<file path="src/rtl/rv_soc_pkg.sv">
// -----------------------------------------------------------------------------
// rv_soc_pkg
// Shared definitions for the single-cycle RISC-V SoC slice:
//   state_t      - load sequencer states (LOAD / HOLD / RUN)
//   STORE_WORD   - data_mem store size code for a full 32-bit word
//   XLEN         - datapath width
//   word_aligned - true when a byte address points at a word boundary
// -----------------------------------------------------------------------------
package rv_soc_pkg;

   localparam int XLEN = 32;

   localparam logic [2:0] STORE_WORD = 3'b010;

   typedef enum logic [1:0] {
      ST_LOAD = 2'd0,
      ST_HOLD = 2'd1,
      ST_RUN  = 2'd2
   } state_t;

   function automatic logic word_aligned(input logic [XLEN-1:0] addr);
      return (addr[1:0] == 2'b00);
   endfunction

endpackage : rv_soc_pkg

</file>
<file path="src/rtl/mem_load_ctrl.sv">
// -----------------------------------------------------------------------------
// mem_load_ctrl
// Boot/load sequencer and data-memory write-port arbiter.
// Holds the CPU in reset while a host streams (address, word) beats into
// data_mem, releases it HOLD_CYCLES edges after the last beat, and lets the
// host re-enter load mode at any time while the CPU runs.
//
// Ports:
//   clk, reset        - clock, asynchronous active-high reset
//   ld_start          - request to re-enter load mode (honoured in RUN only)
//   ld_valid/ld_ready - host beat handshake (ready exactly in LOAD)
//   ld_addr, ld_data  - beat byte address and word
//   ld_last           - final beat of a load
//   cpu_MemWrite, cpu_DataAdr, cpu_WriteData, cpu_MemSel - CPU store port
//   cpu_reset         - reset to riscv_cpu (high in LOAD/HOLD)
//   mem_MemWrite, mem_DataAdr, mem_WriteData, mem_Store  - data_mem port
//   busy              - high in LOAD and HOLD
//   err               - sticky misaligned-beat flag
//   words_loaded      - saturating count of words written since load start
// -----------------------------------------------------------------------------
module mem_load_ctrl
   import rv_soc_pkg::*;
#(
   parameter int HOLD_CYCLES = 4,
   parameter int CNT_W       = 16
) (
   input  logic             clk,
   input  logic             reset,
   input  logic             ld_start,
   input  logic             ld_valid,
   output logic             ld_ready,
   input  logic [XLEN-1:0]  ld_addr,
   input  logic [XLEN-1:0]  ld_data,
   input  logic             ld_last,
   input  logic             cpu_MemWrite,
   input  logic [XLEN-1:0]  cpu_DataAdr,
   input  logic [XLEN-1:0]  cpu_WriteData,
   input  logic [2:0]       cpu_MemSel,
   output logic             cpu_reset,
   output logic             mem_MemWrite,
   output logic [XLEN-1:0]  mem_DataAdr,
   output logic [XLEN-1:0]  mem_WriteData,
   output logic [2:0]       mem_Store,
   output logic             busy,
   output logic             err,
   output logic [CNT_W-1:0] words_loaded
);

   // Hold counter runs 0 .. HOLD_CYCLES-1; RUN is entered on the edge
   // where it has reached the last value.
   localparam int              HC_W    = (HOLD_CYCLES > 1) ? $clog2(HOLD_CYCLES) : 1;
   localparam logic [HC_W-1:0] HC_LAST = HC_W'(HOLD_CYCLES - 1);
   localparam logic [CNT_W-1:0] CNT_MAX = {CNT_W{1'b1}};

   state_t            r_state;
   state_t            w_next_state;
   logic              r_cpu_reset;
   logic [HC_W-1:0]   r_hold_cnt;
   logic              r_pend;
   logic [XLEN-1:0]   r_addr;
   logic [XLEN-1:0]   r_data;
   logic              r_err;
   logic [CNT_W-1:0]  r_words;

   logic              w_accept;
   logic              w_aligned;
   logic              w_hold_done;
   logic              w_restart;

   assign w_accept    = ld_valid && (r_state == ST_LOAD);
   assign w_aligned   = word_aligned(ld_addr);
   assign w_hold_done = (r_state == ST_HOLD) && (r_hold_cnt == HC_LAST);
   assign w_restart   = (r_state == ST_RUN) && ld_start;

   // State register; cpu_reset is a flop of its own so it cannot glitch
   // while the encoded state bits change.
   always_ff @(posedge clk or posedge reset) begin
      if (reset) begin
         r_state     <= ST_LOAD;
         r_cpu_reset <= 1'b1;
      end else begin
         r_state     <= w_next_state;
         r_cpu_reset <= (w_next_state != ST_RUN);
      end
   end

   // Next-state logic.
   always_comb begin
      w_next_state = r_state;
      case (r_state)
         ST_LOAD: begin
            // ld_last ends the load even when the beat itself is dropped.
            if (w_accept && ld_last) begin
               w_next_state = ST_HOLD;
            end else begin
               w_next_state = ST_LOAD;
            end
         end
         ST_HOLD: begin
            if (w_hold_done) begin
               w_next_state = ST_RUN;
            end else begin
               w_next_state = ST_HOLD;
            end
         end
         ST_RUN: begin
            if (ld_start) begin
               w_next_state = ST_LOAD;
            end else begin
               w_next_state = ST_RUN;
            end
         end
         default: begin
            w_next_state = ST_LOAD;
         end
      endcase
   end

   // Hold counter: counts edges spent in HOLD, idle at zero elsewhere.
   always_ff @(posedge clk or posedge reset) begin
      if (reset) begin
         r_hold_cnt <= '0;
      end else if ((r_state == ST_HOLD) && !w_hold_done) begin
         r_hold_cnt <= r_hold_cnt + HC_W'(1);
      end else begin
         r_hold_cnt <= '0;
      end
   end

   // One-deep beat register; pending drains every cycle so a beat is
   // written exactly once, in the cycle after it was accepted.
   always_ff @(posedge clk or posedge reset) begin
      if (reset) begin
         r_pend <= 1'b0;
         r_addr <= '0;
         r_data <= '0;
      end else begin
         r_pend <= w_accept && w_aligned;
         if (w_accept) begin
            r_addr <= ld_addr;
            r_data <= ld_data;
         end else begin
            r_addr <= r_addr;
            r_data <= r_data;
         end
      end
   end

   // Load statistics: sticky misalignment flag and saturating word count,
   // both cleared when a new load is started from RUN.
   always_ff @(posedge clk or posedge reset) begin
      if (reset) begin
         r_err   <= 1'b0;
         r_words <= '0;
      end else if (w_restart) begin
         r_err   <= 1'b0;
         r_words <= '0;
      end else if (w_accept) begin
         if (w_aligned) begin
            if (r_words != CNT_MAX) begin
               r_words <= r_words + CNT_W'(1);
            end else begin
               r_words <= r_words;
            end
         end else begin
            r_err <= 1'b1;
         end
      end else begin
         r_err   <= r_err;
         r_words <= r_words;
      end
   end

   // Output decode and data_mem port mux. In RUN the CPU owns the port
   // combinationally; otherwise only the beat register can write.
   always_comb begin
      ld_ready      = (r_state == ST_LOAD);
      mem_MemWrite  = r_pend;
      mem_DataAdr   = r_addr;
      mem_WriteData = r_data;
      mem_Store     = STORE_WORD;
      if (r_state == ST_RUN) begin
         mem_MemWrite  = cpu_MemWrite;
         mem_DataAdr   = cpu_DataAdr;
         mem_WriteData = cpu_WriteData;
         mem_Store     = cpu_MemSel;
      end else begin
         mem_MemWrite  = r_pend;
         mem_DataAdr   = r_addr;
         mem_WriteData = r_data;
         mem_Store     = STORE_WORD;
      end
   end

   assign cpu_reset    = r_cpu_reset;
   assign busy         = r_cpu_reset;
   assign err          = r_err;
   assign words_loaded = r_words;

endmodule : mem_load_ctrl

</file>
<file path="config.mk">
export PLATFORM = ihp-sg13g2
export DESIGN_NAME = mem_load_ctrl
export DESIGN_NICKNAME = d
export VERILOG_FILES = /design/src/rtl/rv_soc_pkg.sv /design/src/rtl/mem_load_ctrl.sv
export SDC_FILE = /design/constraint.sdc
export NUM_CORES = 1
export LEC_CHECK = 0
export ABC_AREA = 1
export BUFFER_PORTS_ARGS = -buffer_cell sg13g2_buf_2
export CORE_MARGIN = 20
export CORE_UTILIZATION = 48
export CTS_CLUSTER_DIAMETER = 100
export CTS_CLUSTER_SIZE = 6
export DETAILED_ROUTE_END_ITERATION = 10
export PLACE_DENSITY_LB_ADDON = 0.05
export SLEW_MARGIN = 20
export SYNTH_ARGS = -nofsm -noshare
export SYNTH_HDL_FRONTEND = slang
export SYNTH_SLANG_ARGS = --single-unit
</file>
<file path="constraint.sdc">
create_clock -name clk -period 3.2 [get_ports clk]
set_clock_uncertainty 0.2 [all_clocks]
set_input_delay 0.64 -clock clk [delete_from_list [all_inputs] [get_ports clk]]
set_output_delay 0.64 -clock clk [all_outputs]
set_load 0.01 [all_outputs]
</file>
# --- Word-level counts from Yosys, hierarchy flattened ---
# Index checks and enable logic that the tools add are counted.
totals:
  register_bits: 87
  inputBits: 137
classes:
  addsub: 2
  n_eq_ne: 6
  muxes: 16
  n_reduce_logical: 14
ops:
  columns: ["op", "n"]
  rows:
  - ["$mux 16", 4]
  - ["$mux 32", 2]
  - ["$add 16x1->16 const B", 1]
  - ["$ne 16x16->1 const B", 1]
  - ["$logic_and 1x1->1", 6]
  - ["$mux 2", 3]
  - ["$pmux 2 s3", 1]
  - ["$reduce_bool 2->1", 3]
  - ["$mux 1", 5]
  - ["$eq 2x2->1 const B", 2]
  - ["$logic_not 2->1", 2]
  - ["$mux 3", 1]
  - ["$reduce_and 3->1", 1]
  - ["$add 2x1->2 const B", 1]
  - ["$eq 2x1->1 const B", 1]
  - ["$ne 2x1->1 const B", 1]
  - ["$ne 2x2->1 const B", 1]
  - ["$reduce_and 2->1", 1]
  - ["$logic_not 1->1", 1]

# --- Logic depth before layout (Yosys ltp) ---
# Gate-level depths: netlist of the first run.
logic_depth:
  ltp_word: 6
  mapped_depth: 12

# --- Least setup slack after synthesis of the first run ---
# OpenSTA, ideal clock, no wires.
synth_timing:
  kind: "reg2reg"
  from: "reg r_words[0] (netlist: words_loaded[0])"
  to: "reg r_words[0] (netlist: words_loaded[0])"
  setup_ns: 0.119
  arrival_time_ns: 1.536
  path_slack_ns: 1.344
  path_stages_with_launch: 13
  n_path_buf: 2
  period_less_slack_ns: 1.856
  path_cell_list: "dfrbpq_1 > nand2_2 > nor3_2 > nand4_1 > nor3_2 > nand4_1 > nor3_2 > nand3_1 > buf_4 > nand2_2 > buf_8 > nand3_1 > nand2_1"
synth_via:
  elab_chain_cells: 5
  word_cells_on_any_way: 8
synth_rtl:
  columns: ["element", "line", "rtl"]
  rows:
  - ["start, declared", "mem_load_ctrl.sv:63", "logic [CNT_W-1:0] r_words;"]
  - ["start signal, assigned", "mem_load_ctrl.sv:161", "r_words <= r_words + CNT_W'(1);"]
  - ["start signal, assigned", "mem_load_ctrl.sv:163", "r_words <= r_words;"]
  - ["start signal, assigned", "mem_load_ctrl.sv:170", "r_words <= r_words;"]
  - ["$add 16x1->16", "mem_load_ctrl.sv:161", null]
  - ["$mux 16", "mem_load_ctrl.sv:160", "if (r_words != CNT_MAX) begin"]
  - ["$mux 16", "mem_load_ctrl.sv:159", "if (w_aligned) begin"]
  - ["$mux 16", "mem_load_ctrl.sv:158", "end else if (w_accept) begin"]
  - ["$mux 16", "mem_load_ctrl.sv:155", "end else if (w_restart) begin"]
# Parallel ways exist; a longest one is shown, timed or not. The select of a mux whose other input is x is not followed.
# A chain may end at the register's enable or synchronous reset.

# --- Worst setup path after layout of the first run ---
layout_timing:
  from: "reg r_state[1]"
  to: "out mem_DataAdr[3]"
layout_via:
  elab_chain_cells: 2
layout_rtl:
  columns: ["element", "line", "rtl"]
  rows:
  - ["start, declared", "mem_load_ctrl.sv:55", "state_t r_state;"]
  - ["start signal, assigned", "mem_load_ctrl.sv:82", "r_state <= w_next_state;"]
  - ["$eq 2x2->1", "mem_load_ctrl.sv:182", "if (r_state == ST_RUN) begin"]
  - ["$mux 32", "mem_load_ctrl.sv:182", null]
  - ["end, declared", "mem_load_ctrl.sv:41", "output logic [XLEN-1:0] mem_DataAdr,"]
# No other way between the ends.

==> impl_metrics.tcl, run 1 <==
set metrics [dict create \
    run_status "finished with violations" \
    failed_checks "max-fanout violations" \
    cells_after_synthesis 355 \
    power.sequential.fraction 0.529 \
    global_route.overflow_total 0 \
    slowest_delay_ns 0.36 \
    areaGrowthSynthToFinish_pct 32.93 \
    grt_start_max_net_pins 17 \
    initial_antenna_violation_count 0 \
    firstDrtPassIters 4 \
    tightestPinTransition_ns 0.4487 \
    rsz_0062_raised_after_global_routing "false" \
    worstPathBufferInverterCount 4 \
    cts.repair_timing.setup_buffer_count 0 \
    power_leakage_nw 419.9 \
    achievable-frequency_ghz 0.3921 \
    syn_avg_cell_area_um2 21.98 \
    clock_power_share 0.155 \
    worst_path_max_delay_cell "sg13g2_nor2_1" \
    pre_cts_setup_slack_ns 0.9554 \
    critical_path.startpoint "r_state[1]" \
    power.ir.vdd_worst_uv 6841 \
    n_antenna_cell 0 \
    cp.required_ns 2.36 \
    dp.cells 596 \
    final_setup_viols 0 \
    worstSkewPairLatency_ns 0.33 \
    max_fanout_violation_count 1 \
    ctsRootBufferMaster "sg13g2_buf_4" \
    effective_utilization_at_floorplan 0.4917 \
    detail_route.iter0.violations 143 \
    drv.max_cap_violation_count 0 \
    crit_chain "inv_1 > nor2_1 > buf_4 > buf_1 > mux2_1 > buf_2" \
    cts-resized-gates 0 \
    crit_arrival_ns 1.71 \
    yosys_register_bits 87 \
    path_delay_family "buffers and inverters" \
    final_max_slew_viol_count 0 \
    final_critical_path_setup_slack_ns 0.6495 \
    yosys_warnings 1 \
    htree_levels 4 \
    fillers 781 \
    taps 0 \
    crit_path_launch_type "flop" \
    synth_seq_area_share 0.5463 \
    instances_no_fill 622 \
    multi_input_comb_area_mm2 0.003222 \
    average_detailed_routed_wire_length_per_instance_um 28.79 \
    post-route-min-period_ns 2.551 \
    via_count_of_the_routed_design 3429 \
    io-pin-count 225 \
    p_comb_frac 0.316 \
    first_global_vias 3718 \
    layout.nets 752 \
    clock-sinks 87 \
    die_w_um 167.5 \
    synthesis.nets 492 \
    grt_first_pass_wirelength_mm 26.90 \
    core-area_mm2 0.01587 \
    die_area_mm2 0.02805 \
    vias_per_cell 5.513 \
    num_rows 33 \
    cts.path.max_buffers 2 \
    cts_inserted_buffers 17 \
    worstPathMaxFanout 8 \
    endpoint_class_of_the_critical_path "primary output" \
    seq_area_mm2 0.004262 \
    timing.final.crit_share 0.7970 \
    switching_share 0.2274 \
    cts_tree "built" \
    die_span_in_y_um 167.5 \
    syn_area_mm2 0.007802 \
    cell_internal_pwr_mw 3.287 \
    cellPowerDensity_mw_per_mm2 410.3 \
    hpwlAfterDp_mm 15.01 \
    timing.final.hold_violations 0 \
    gp_congestion 0.5952 \
    drtAntennaViolNets 0 \
    worstReg2RegStart "words_loaded[0]" \
    finalWirelength_mm 17.91 \
    switching_power_uw 967.6 \
    clkSlewWorstSetupHoldPaths_ns 0.04 \
    fraction_of_final_layout_cells_with_drive_strength_greater_than_1 0.3987 \
    grt_usage 0.08619 \
    number_of_port_buffers 224 \
    timing.setup.tns_ns 0 \
    synthDistinctLibCells 22 \
    worst_min_path_class "flop to flop" \
    holdBufCountCts 0 \
    min_from "err" \
    relSlewSlack 0.8210 \
    post-route-drc-count 0 \
    worst-setup-path-type "flop to primary output" \
]
-- worst paths after layout --
path	end	slack [ns]	depth (start not counted)
max reg2reg	words_loaded[7]	0.97	11
min reg2reg	err	0.1	2
min in group asynchronous	r_data[2]	0.45	2
min	err	0.1	2
max	mem_DataAdr[3]	0.65	6
max in group asynchronous	words_loaded[8]	1.60	5
-- worst min-delay path, cell delays in order (launching register included) --
cell,delay [ns]
sg13g2_dfrbpq_1,0.18
sg13g2_inv_1,0.03
sg13g2_a21oi_1,0.05
-- layout make-up --
cell class,count,share of cell area
Clock buffer,17,0.03779
Timing Repair Buffer,264,0.2248
Clock inverter,9,0.004724
Sequential cell,87,0.4110
Multi-Input combinational cell,224,0.3107
Inverter,21,0.01102
-- state kept, by name (all words and copies together) (netlist names) --
register	cells
r_state	2
words_loaded	16
r_addr	32
err	1
busy	1
r_pend	1
r_data	32
r_hold_cnt	2
-- per-stage QoR --
| stage | total power, mW | utilization | cell area [um2] | hold WS [ns] |
|---|---|---|---|---|
| 5_1_grt | 4.467 | 0.6536 | 10370 | 0.1217 |
| 6_report | 4.255 | 0.6536 | 10370 | 0.09641 |
| 2_1_floorplan | 3.045 | - | 7802 | 0.08057 |
| 3_3_place_gp | 3.596 | 0.6258 | 9930 | 0.08256 |
| 4_1_cts | 4.298 | 0.6536 | 10370 | 0.1017 |
| 3_5_place_dp | 3.626 | 0.6258 | 9930 | 0.09004 |
-- placed cells by master, fill, tap and decap left out, drive strengths merged --
master,Yosys,layout
nand2b,5,5
or2,2,2
a21oi,3,3
nand2,25,25
inv,21,30
xnor2,2,2
nand4,14,14
nand3,23,23
nor2b,2,2
nor2,8,8
xor2,2,2
and3,1,1
o21ai,3,3
buf,23,281
dfrbpq,87,87
nor3,5,5
mux2,129,129
-- layer usage --
layer,part of all wire,GRT usage,vias up,wire length (um)
Metal5,0.00039,0,-,7
Metal2,0.55,0.2224,1557,9837
Metal4,0.0057,0,2,102
Metal1,-,-,1842,-
Metal3,0.44,0.1331,28,7958
-- power by group through the flow --
stage / Clock (mW) / Sequential [mW] / Combinational (mW)
floorplan: 0 / 2.22 / 0.830
finish: 0.662 / 2.25 / 1.34
global placement: 0 / 2.26 / 1.33
CTS: 0.678 / 2.26 / 1.36
global route: 0.722 / 2.29 / 1.45
detailed placement: 0 / 2.27 / 1.36
-- synthesized netlist by cell type --
master,n,share of area
sg13g2_or2_1,2,0.0023
sg13g2_nand4_1,14,0.020
sg13g2_nand2_2,2,0.0028
sg13g2_and3_1,1,0.0016
sg13g2_xnor2_1,2,0.0037
sg13g2_buf_8,1,0.0030
sg13g2_nor3_2,3,0.0063
sg13g2_nand2_1,23,0.021
sg13g2_inv_1,21,0.015
sg13g2_a21oi_1,3,0.0035
sg13g2_nand2b_1,5,0.0058
sg13g2_xor2_1,2,0.0037
sg13g2_buf_1,17,0.016
sg13g2_buf_4,2,0.0037
sg13g2_buf_2,3,0.0035
sg13g2_mux2_1,129,0.30
sg13g2_o21ai_1,3,0.0035
sg13g2_nor2_1,8,0.0074
sg13g2_nand3_1,23,0.027
sg13g2_nor2b_1,2,0.0023
sg13g2_nor3_1,2,0.0023
sg13g2_dfrbpq_1,87,0.55
-- cells by family after synthesis --
family                 synth area share
AO/OA/AOI/OAI                  0.006977
XOR/XNOR                       0.007442
buffers and inverters           0.04070
flip-flops                       0.5463
multiplexers                     0.3000
AND/OR/NAND/NOR                 0.09860
(Power assumes the default switching activity.)
==> run 2, diff against run 1 <==
clock period = 2.6 ns   (was 3.2 ns; I/O delays follow)
==> impl_metrics.tcl, run 2 (synthesized netlist as in run 1, its figures left out) <==
set metrics [dict create \
    run_status "finished with violations" \
    failed_checks "max-fanout violations" \
    vias_per_cell 5.600 \
    first_global_vias 3688 \
    ctsRootBufferMaster "sg13g2_buf_4" \
    mostFrequentLayoutCell "sg13g2_buf_2" \
    drv.max_cap_violation_count 0 \
    relSlewSlack 0.8139 \
    cts.repair_timing.setup_buffer_count 0 \
    cellPowerDensity_mw_per_mm2 501.8 \
    wl_metal3_mm 8.050 \
    cts.path.max_buffers 2 \
    worst-setup-path-type "flop to primary output" \
    rsz_0062_raised_after_global_routing "false" \
    die_w_um 167.5 \
    timing.final.hold_violations 0 \
    io-pin-count 225 \
    worstPathMaxFanout 8 \
    detail_route.iter0.violations 127 \
    max_fanout_violation_count 1 \
    firstDrtPassIters 4 \
    areaGrowthSynthToFinish_pct 33.91 \
    n_antenna_cell 0 \
    crit_arrival_ns 1.66 \
    timing.setup.tns_ns 0 \
    timing.final.crit_share 0.9141 \
    clock-sinks 87 \
    worst_min_path_class "flop to flop" \
    htree_levels 4 \
    final_max_slew_viol_count 0 \
    post-route-drc-count 0 \
    grt_start_max_net_pins 17 \
    clkSlewWorstSetupHoldPaths_ns 0.04 \
    achievable-frequency_ghz 0.4208 \
    cts_inserted_buffers 17 \
    metal4_wire_len_um 467 \
    holdBufCountCts 0 \
    hpwlAfterDp_mm 15.27 \
    num_rows 33 \
    fraction_of_final_layout_cells_with_drive_strength_greater_than_1 0.3981 \
    global_route.overflow_total 0 \
    crit_path_launch_type "flop" \
    layout.core_utilization 0.6584 \
    most-common-layout-cells "sg13g2_buf_2 (225), sg13g2_mux2_1 (129), sg13g2_dfrbpq_1 (87), sg13g2_buf_1 (42), sg13g2_inv_1 (30)" \
    power.ir.vdd_worst_uv 5543 \
    finalWirelength_mm 18.22 \
    final_setup_viols 0 \
    cts-resized-gates 0 \
    cts_tree "built" \
    tightestPinTransition_ns 0.4665 \
    drtAntennaViolNets 0 \
    grt_usage 0.08683 \
    power_leakage_nw 417.5 \
    die_area_mm2 0.02805 \
    grt_first_pass_wirelength_mm 26.91 \
    initial_antenna_violation_count 0 \
    core-area_mm2 0.01587 \
    effective_utilization_at_floorplan 0.4917 \
    dr.max_layer_used "Metal4" \
    worstSkewPairLatency_ns 0.33 \
    metal2_length_mm 9.705 \
    post-route-min-period_ns 2.377 \
    average_detailed_routed_wire_length_per_instance_um 29.02 \
    endpoint_class_of_the_critical_path "primary output" \
    cp.required_ns 1.88 \
    via_count_of_the_routed_design 3517 \
    gp_congestion 0.5911 \
    die_span_in_y_um 167.5 \
    layout.nets 758 \
    number_of_port_buffers 224 \
    taps 0 \
]
==> run 2: changes by cell type in the layout (fill, tap and decap cells not counted) <==
| cell | change |
|---|---|
| sg13g2_buf_8 | +2 |
| sg13g2_buf_1 | +4 |
==> run 2: layout make-up <==
class,count,area (um2)
clock inverters,9,48.99
flip-flops and latches,87,4262
clock buffers,17,391.9
fillers,755,5420
repair buffers,270,2408
inverters,21,114.3
multi-input cells,224,3222
==> run 2: worst max-delay path, stage by stage, from the launching register on <==
cell and delay [ns]:
sg13g2_dfrbpq_1 0.18, sg13g2_inv_1 0.07, sg13g2_nor2_1 0.37, sg13g2_buf_8 0.20, sg13g2_buf_1 0.21, sg13g2_mux2_1 0.21
sg13g2_buf_2 0.09
==> run 2: through the flow <==
step / cell area, um2 / cells / hold slack, ns / setup WS (ns) / power (mW)
after CTS: 10450 / 628 / 0.1022 / 0.2007 / 5.299
after global routing: 10450 / 628 / 0.1183 / 0.07392 / 5.503
after detailed placement: 10010 / 602 / 0.09100 / 0.4087 / 4.472
after global placement: 10010 / 602 / 0.08283 / 0.5332 / 4.437
final: 10450 / 628 / 0.1020 / 0.2233 / 5.242
after floorplan: 7802 / 355 / 0.08057 / 0.1674 / 3.748
==> run 2: worst paths after layout <==
kind / from / end / slack, ns / cells past startpoint
min: err / err / 0.10 / 2
max: r_state[1] / mem_WriteData[15] / 0.22 / 6
min reg2reg: err / err / 0.10 / 2
max in group asynchronous: reset / r_addr[19] / 1.26 / 5
max reg2reg: words_loaded[0] / words_loaded[5] / 0.39 / 11
min in group asynchronous: reset / r_data[1] / 0.25 / 2
==> run 2: metal layers <==
| layer | vias to the layer above | track usage |
|---|---|---|
| Metal5 | - | 0 |
| Metal4 | 0 | 0 |
| Metal3 | 67 | 0.1317 |
| Metal2 | 1597 | 0.2271 |
| Metal1 | 1853 | - |
==> run 2: power breakdown <==
group	switching, mW	internal [mW]	total [mW]
logic	0.642	1.01	1.66
clock network	0.341	0.474	0.815
registers	0.205	2.57	2.77
total	1.19	4.05	5.24
==> run 3, diff against run 2 <==
ABC_AREA = default   (was 1)
==> impl_metrics.tcl, run 3 <==
set metrics [dict create \
    max_fanout_violation_count 1 \
    drv.max_cap_violation_count 0 \
    first_global_vias 3767 \
    htree_levels 4 \
    yosys_warnings 1 \
    drtAntennaViolNets 0 \
    syn_avg_cell_area_um2 23.13 \
    post_synth_main_area_contributors "sg13g2_dfrbpq_1 (54%), sg13g2_mux2_1 (31%), sg13g2_buf_1 (1.6%)" \
    relSlewSlack 0.8826 \
    global_route.overflow_total 0 \
    switching_share 0.2285 \
    p_total_mw 5.256 \
    post-route-drc-count 0 \
    switching_power_mw 1.201 \
    average_detailed_routed_wire_length_per_instance_um 30.26 \
    endpoint_class_of_the_critical_path "primary output" \
    clock-sinks 87 \
    path_delay_family "buffers and inverters" \
    cells_after_synthesis 339 \
    core-area_mm2 0.01587 \
    netlist.top_cell.by_area "sg13g2_dfrbpq_1" \
    synthesis.nets 476 \
    cts-resized-gates 0 \
    clock_power_share 0.155 \
    instances_no_fill 607 \
    die_area_mm2 0.02816 \
    slowest_delay_ns 0.24 \
    fraction_of_final_layout_cells_with_drive_strength_greater_than_1 0.4086 \
    number_of_port_buffers 224 \
    grt_usage 0.08645 \
    grt_start_max_net_pins 17 \
    final_setup_viols 0 \
    grt_first_pass_wirelength_mm 26.98 \
    power.sequential.fraction 0.529 \
    gp_congestion 0.5859 \
    synth-main-ff-cell "sg13g2_dfrbpq_1" \
    detail_route.iter0.violations 152 \
    worstSkewPairLatency_ns 0.33 \
    initial_antenna_violation_count 0 \
    synth_seq_area_share 0.5435 \
    most_instantiated_library_cell_after_synthesis "sg13g2_mux2_1" \
    yosys_register_bits 87 \
    worst_path_max_delay_cell "sg13g2_buf_1" \
    worstPathMaxFanout 8 \
    syn_area_mm2 0.007842 \
    n_antenna_cell 0 \
    finalWirelength_mm 18.37 \
    num_rows 33 \
    tightestPinTransition_ns 0.2944 \
    dp.cells 581 \
    timing.final.crit_share 0.8626 \
    crit_arrival_ns 1.52 \
    p_comb_frac 0.316 \
    taps 0 \
    via_count_of_the_routed_design 3389 \
    share_of_yosys_cell_area_claimed_by_the_top_area_cell_type 0.5435 \
    metal4_wire_len_um 107 \
    worstPathBufferInverterCount 3 \
    effective_utilization_at_floorplan 0.4942 \
    die_span_in_y_um 167.8 \
    mostFrequentLayoutCell "sg13g2_buf_2" \
    metal2_length_mm 10.47 \
    power.ir.vdd_worst_uv 5060 \
    timing.setup.tns_ns 0 \
    cts.path.max_buffers 2 \
    run_status "finished with violations" \
    rsz_0062_raised_after_global_routing "false" \
    areaGrowthSynthToFinish_pct 32.62 \
    cts_inserted_buffers 17 \
    cts_tree "built" \
    io-pin-count 225 \
    cellPowerDensity_mw_per_mm2 505.4 \
    achievable-frequency_ghz 0.4459 \
    vias_per_cell 5.583 \
    clkSlewWorstSetupHoldPaths_ns 0.03 \
    crit_chain "nor2b_1 > buf_1 > buf_1 > mux2_1 > buf_2" \
    cts.repair_timing.setup_buffer_count 0 \
    post-route-min-period_ns 2.243 \
    most-common-layout-cells "sg13g2_buf_2 (227), sg13g2_mux2_1 (135), sg13g2_dfrbpq_1 (87), sg13g2_buf_1 (38)" \
    timing.final.hold_violations 0 \
    path_common_cell "sg13g2_buf_1" \
    wl_metal3_mm 7.793 \
    worst-setup-path-type "flop to primary output" \
    worst_min_path_class "flop to flop" \
    power_leakage_nw 417.8 \
    hpwlAfterDp_mm 15.39 \
    final_max_slew_viol_count 0 \
    cp.required_ns 1.88 \
    synth.top_cells.by_count "sg13g2_mux2_1 (135), sg13g2_dfrbpq_1 (87), sg13g2_buf_1 (17), sg13g2_nand3_1 (10), sg13g2_o21ai_1 (10)" \
    synthDistinctLibCells 32 \
    die_w_um 167.8 \
    ctsRootBufferMaster "sg13g2_buf_4" \
    holdBufCountCts 0 \
    firstDrtPassIters 4 \
    cell_internal_pwr_mw 4.055 \
    failed_checks "max-fanout violations" \
    crit_path_launch_type "flop" \
    layout.nets 737 \
]
-- run 3: changes by cell type after synthesis, sizes merged, moves of 4 or more --
cell | previous run | this run
nand2 | 25 | 7
o21ai | 3 | 10
a21o | 0 | 8
nand4 | 14 | 2
inv | 21 | 7
mux2 | 129 | 135
nand3 | 23 | 10
nor4 | 0 | 4
-- run 3: final cells by class --
| cell class | instances | area (um2) |
|---|---|---|
| flip-flops and latches | 87 | 4262 |
| clock inverters | 9 | 48.99 |
| multi-input cells | 222 | 3324 |
| repair buffers | 265 | 2335 |
| fillers | 780 | 5467 |
| inverters | 7 | 38.10 |
| clock buffers | 17 | 391.9 |
-- run 3: cell families after synthesis --
logic type      Yosys count  share of synthesized area
simple gates             56                    0.06802
mux                     135                     0.3124
buf+inv                  30                    0.03262
xor+xnor                  3                   0.005553
flops                    87                     0.5435
compound gates           28                    0.03794
-- run 3: final timing paths --
path | start | to | slack [ns] | depth (start not counted)
worst min register to register | r_hold_cnt[0] | r_hold_cnt[0] | 0.08 | 1
min in group asynchronous | reset | r_addr[21] | 0.34 | 2
max in group asynchronous | reset | r_data[13] | 1.35 | 4
worst max-delay path | r_state[1] | mem_DataAdr[25] | 0.36 | 5
worst max register to register | words_loaded[1] | words_loaded[2] | 0.93 | 6
worst min-delay path | r_hold_cnt[0] | r_hold_cnt[0] | 0.08 | 1
-- run 3: routing by layer --
layer,track usage,share of wire
Metal5,0,0
Metal4,0,0.0058
Metal3,0.1313,0.42
Metal2,0.2258,0.57
-- run 3: worst register-to-register path: cells and delay by family, from the launching register on --
kind	cells	stage delay, ns
flops	1	0.25
simple gates	2	0.42
mux	1	0.17
buf+inv	1	0.17
compound gates	2	0.35
-- run 3: metrics by stage --
stage | hold WS [ns] | area, um2 | setup WS, ns | util
after global routing | 0.1165 | 10400 | 0.2146 | 0.6555
after floorplan | 0.05600 | 7842 | 0.1674 | -
final | 0.08410 | 10400 | 0.3572 | 0.6555
after CTS | 0.08749 | 10400 | 0.3285 | 0.6555
after detailed placement | 0.07747 | 9959 | 0.6899 | 0.6277
after global placement | 0.06678 | 9959 | 0.7213 | 0.6277
-- run 3: power by group through the flow --
stage	Combinational, mW	Sequential [mW]	Clock [mW]
after detailed placement	1.67	2.80	0
after CTS	1.69	2.79	0.833
after global placement	1.65	2.79	0
final	1.66	2.78	0.813
after floorplan	1.04	2.73	0
after global routing	1.79	2.83	0.885
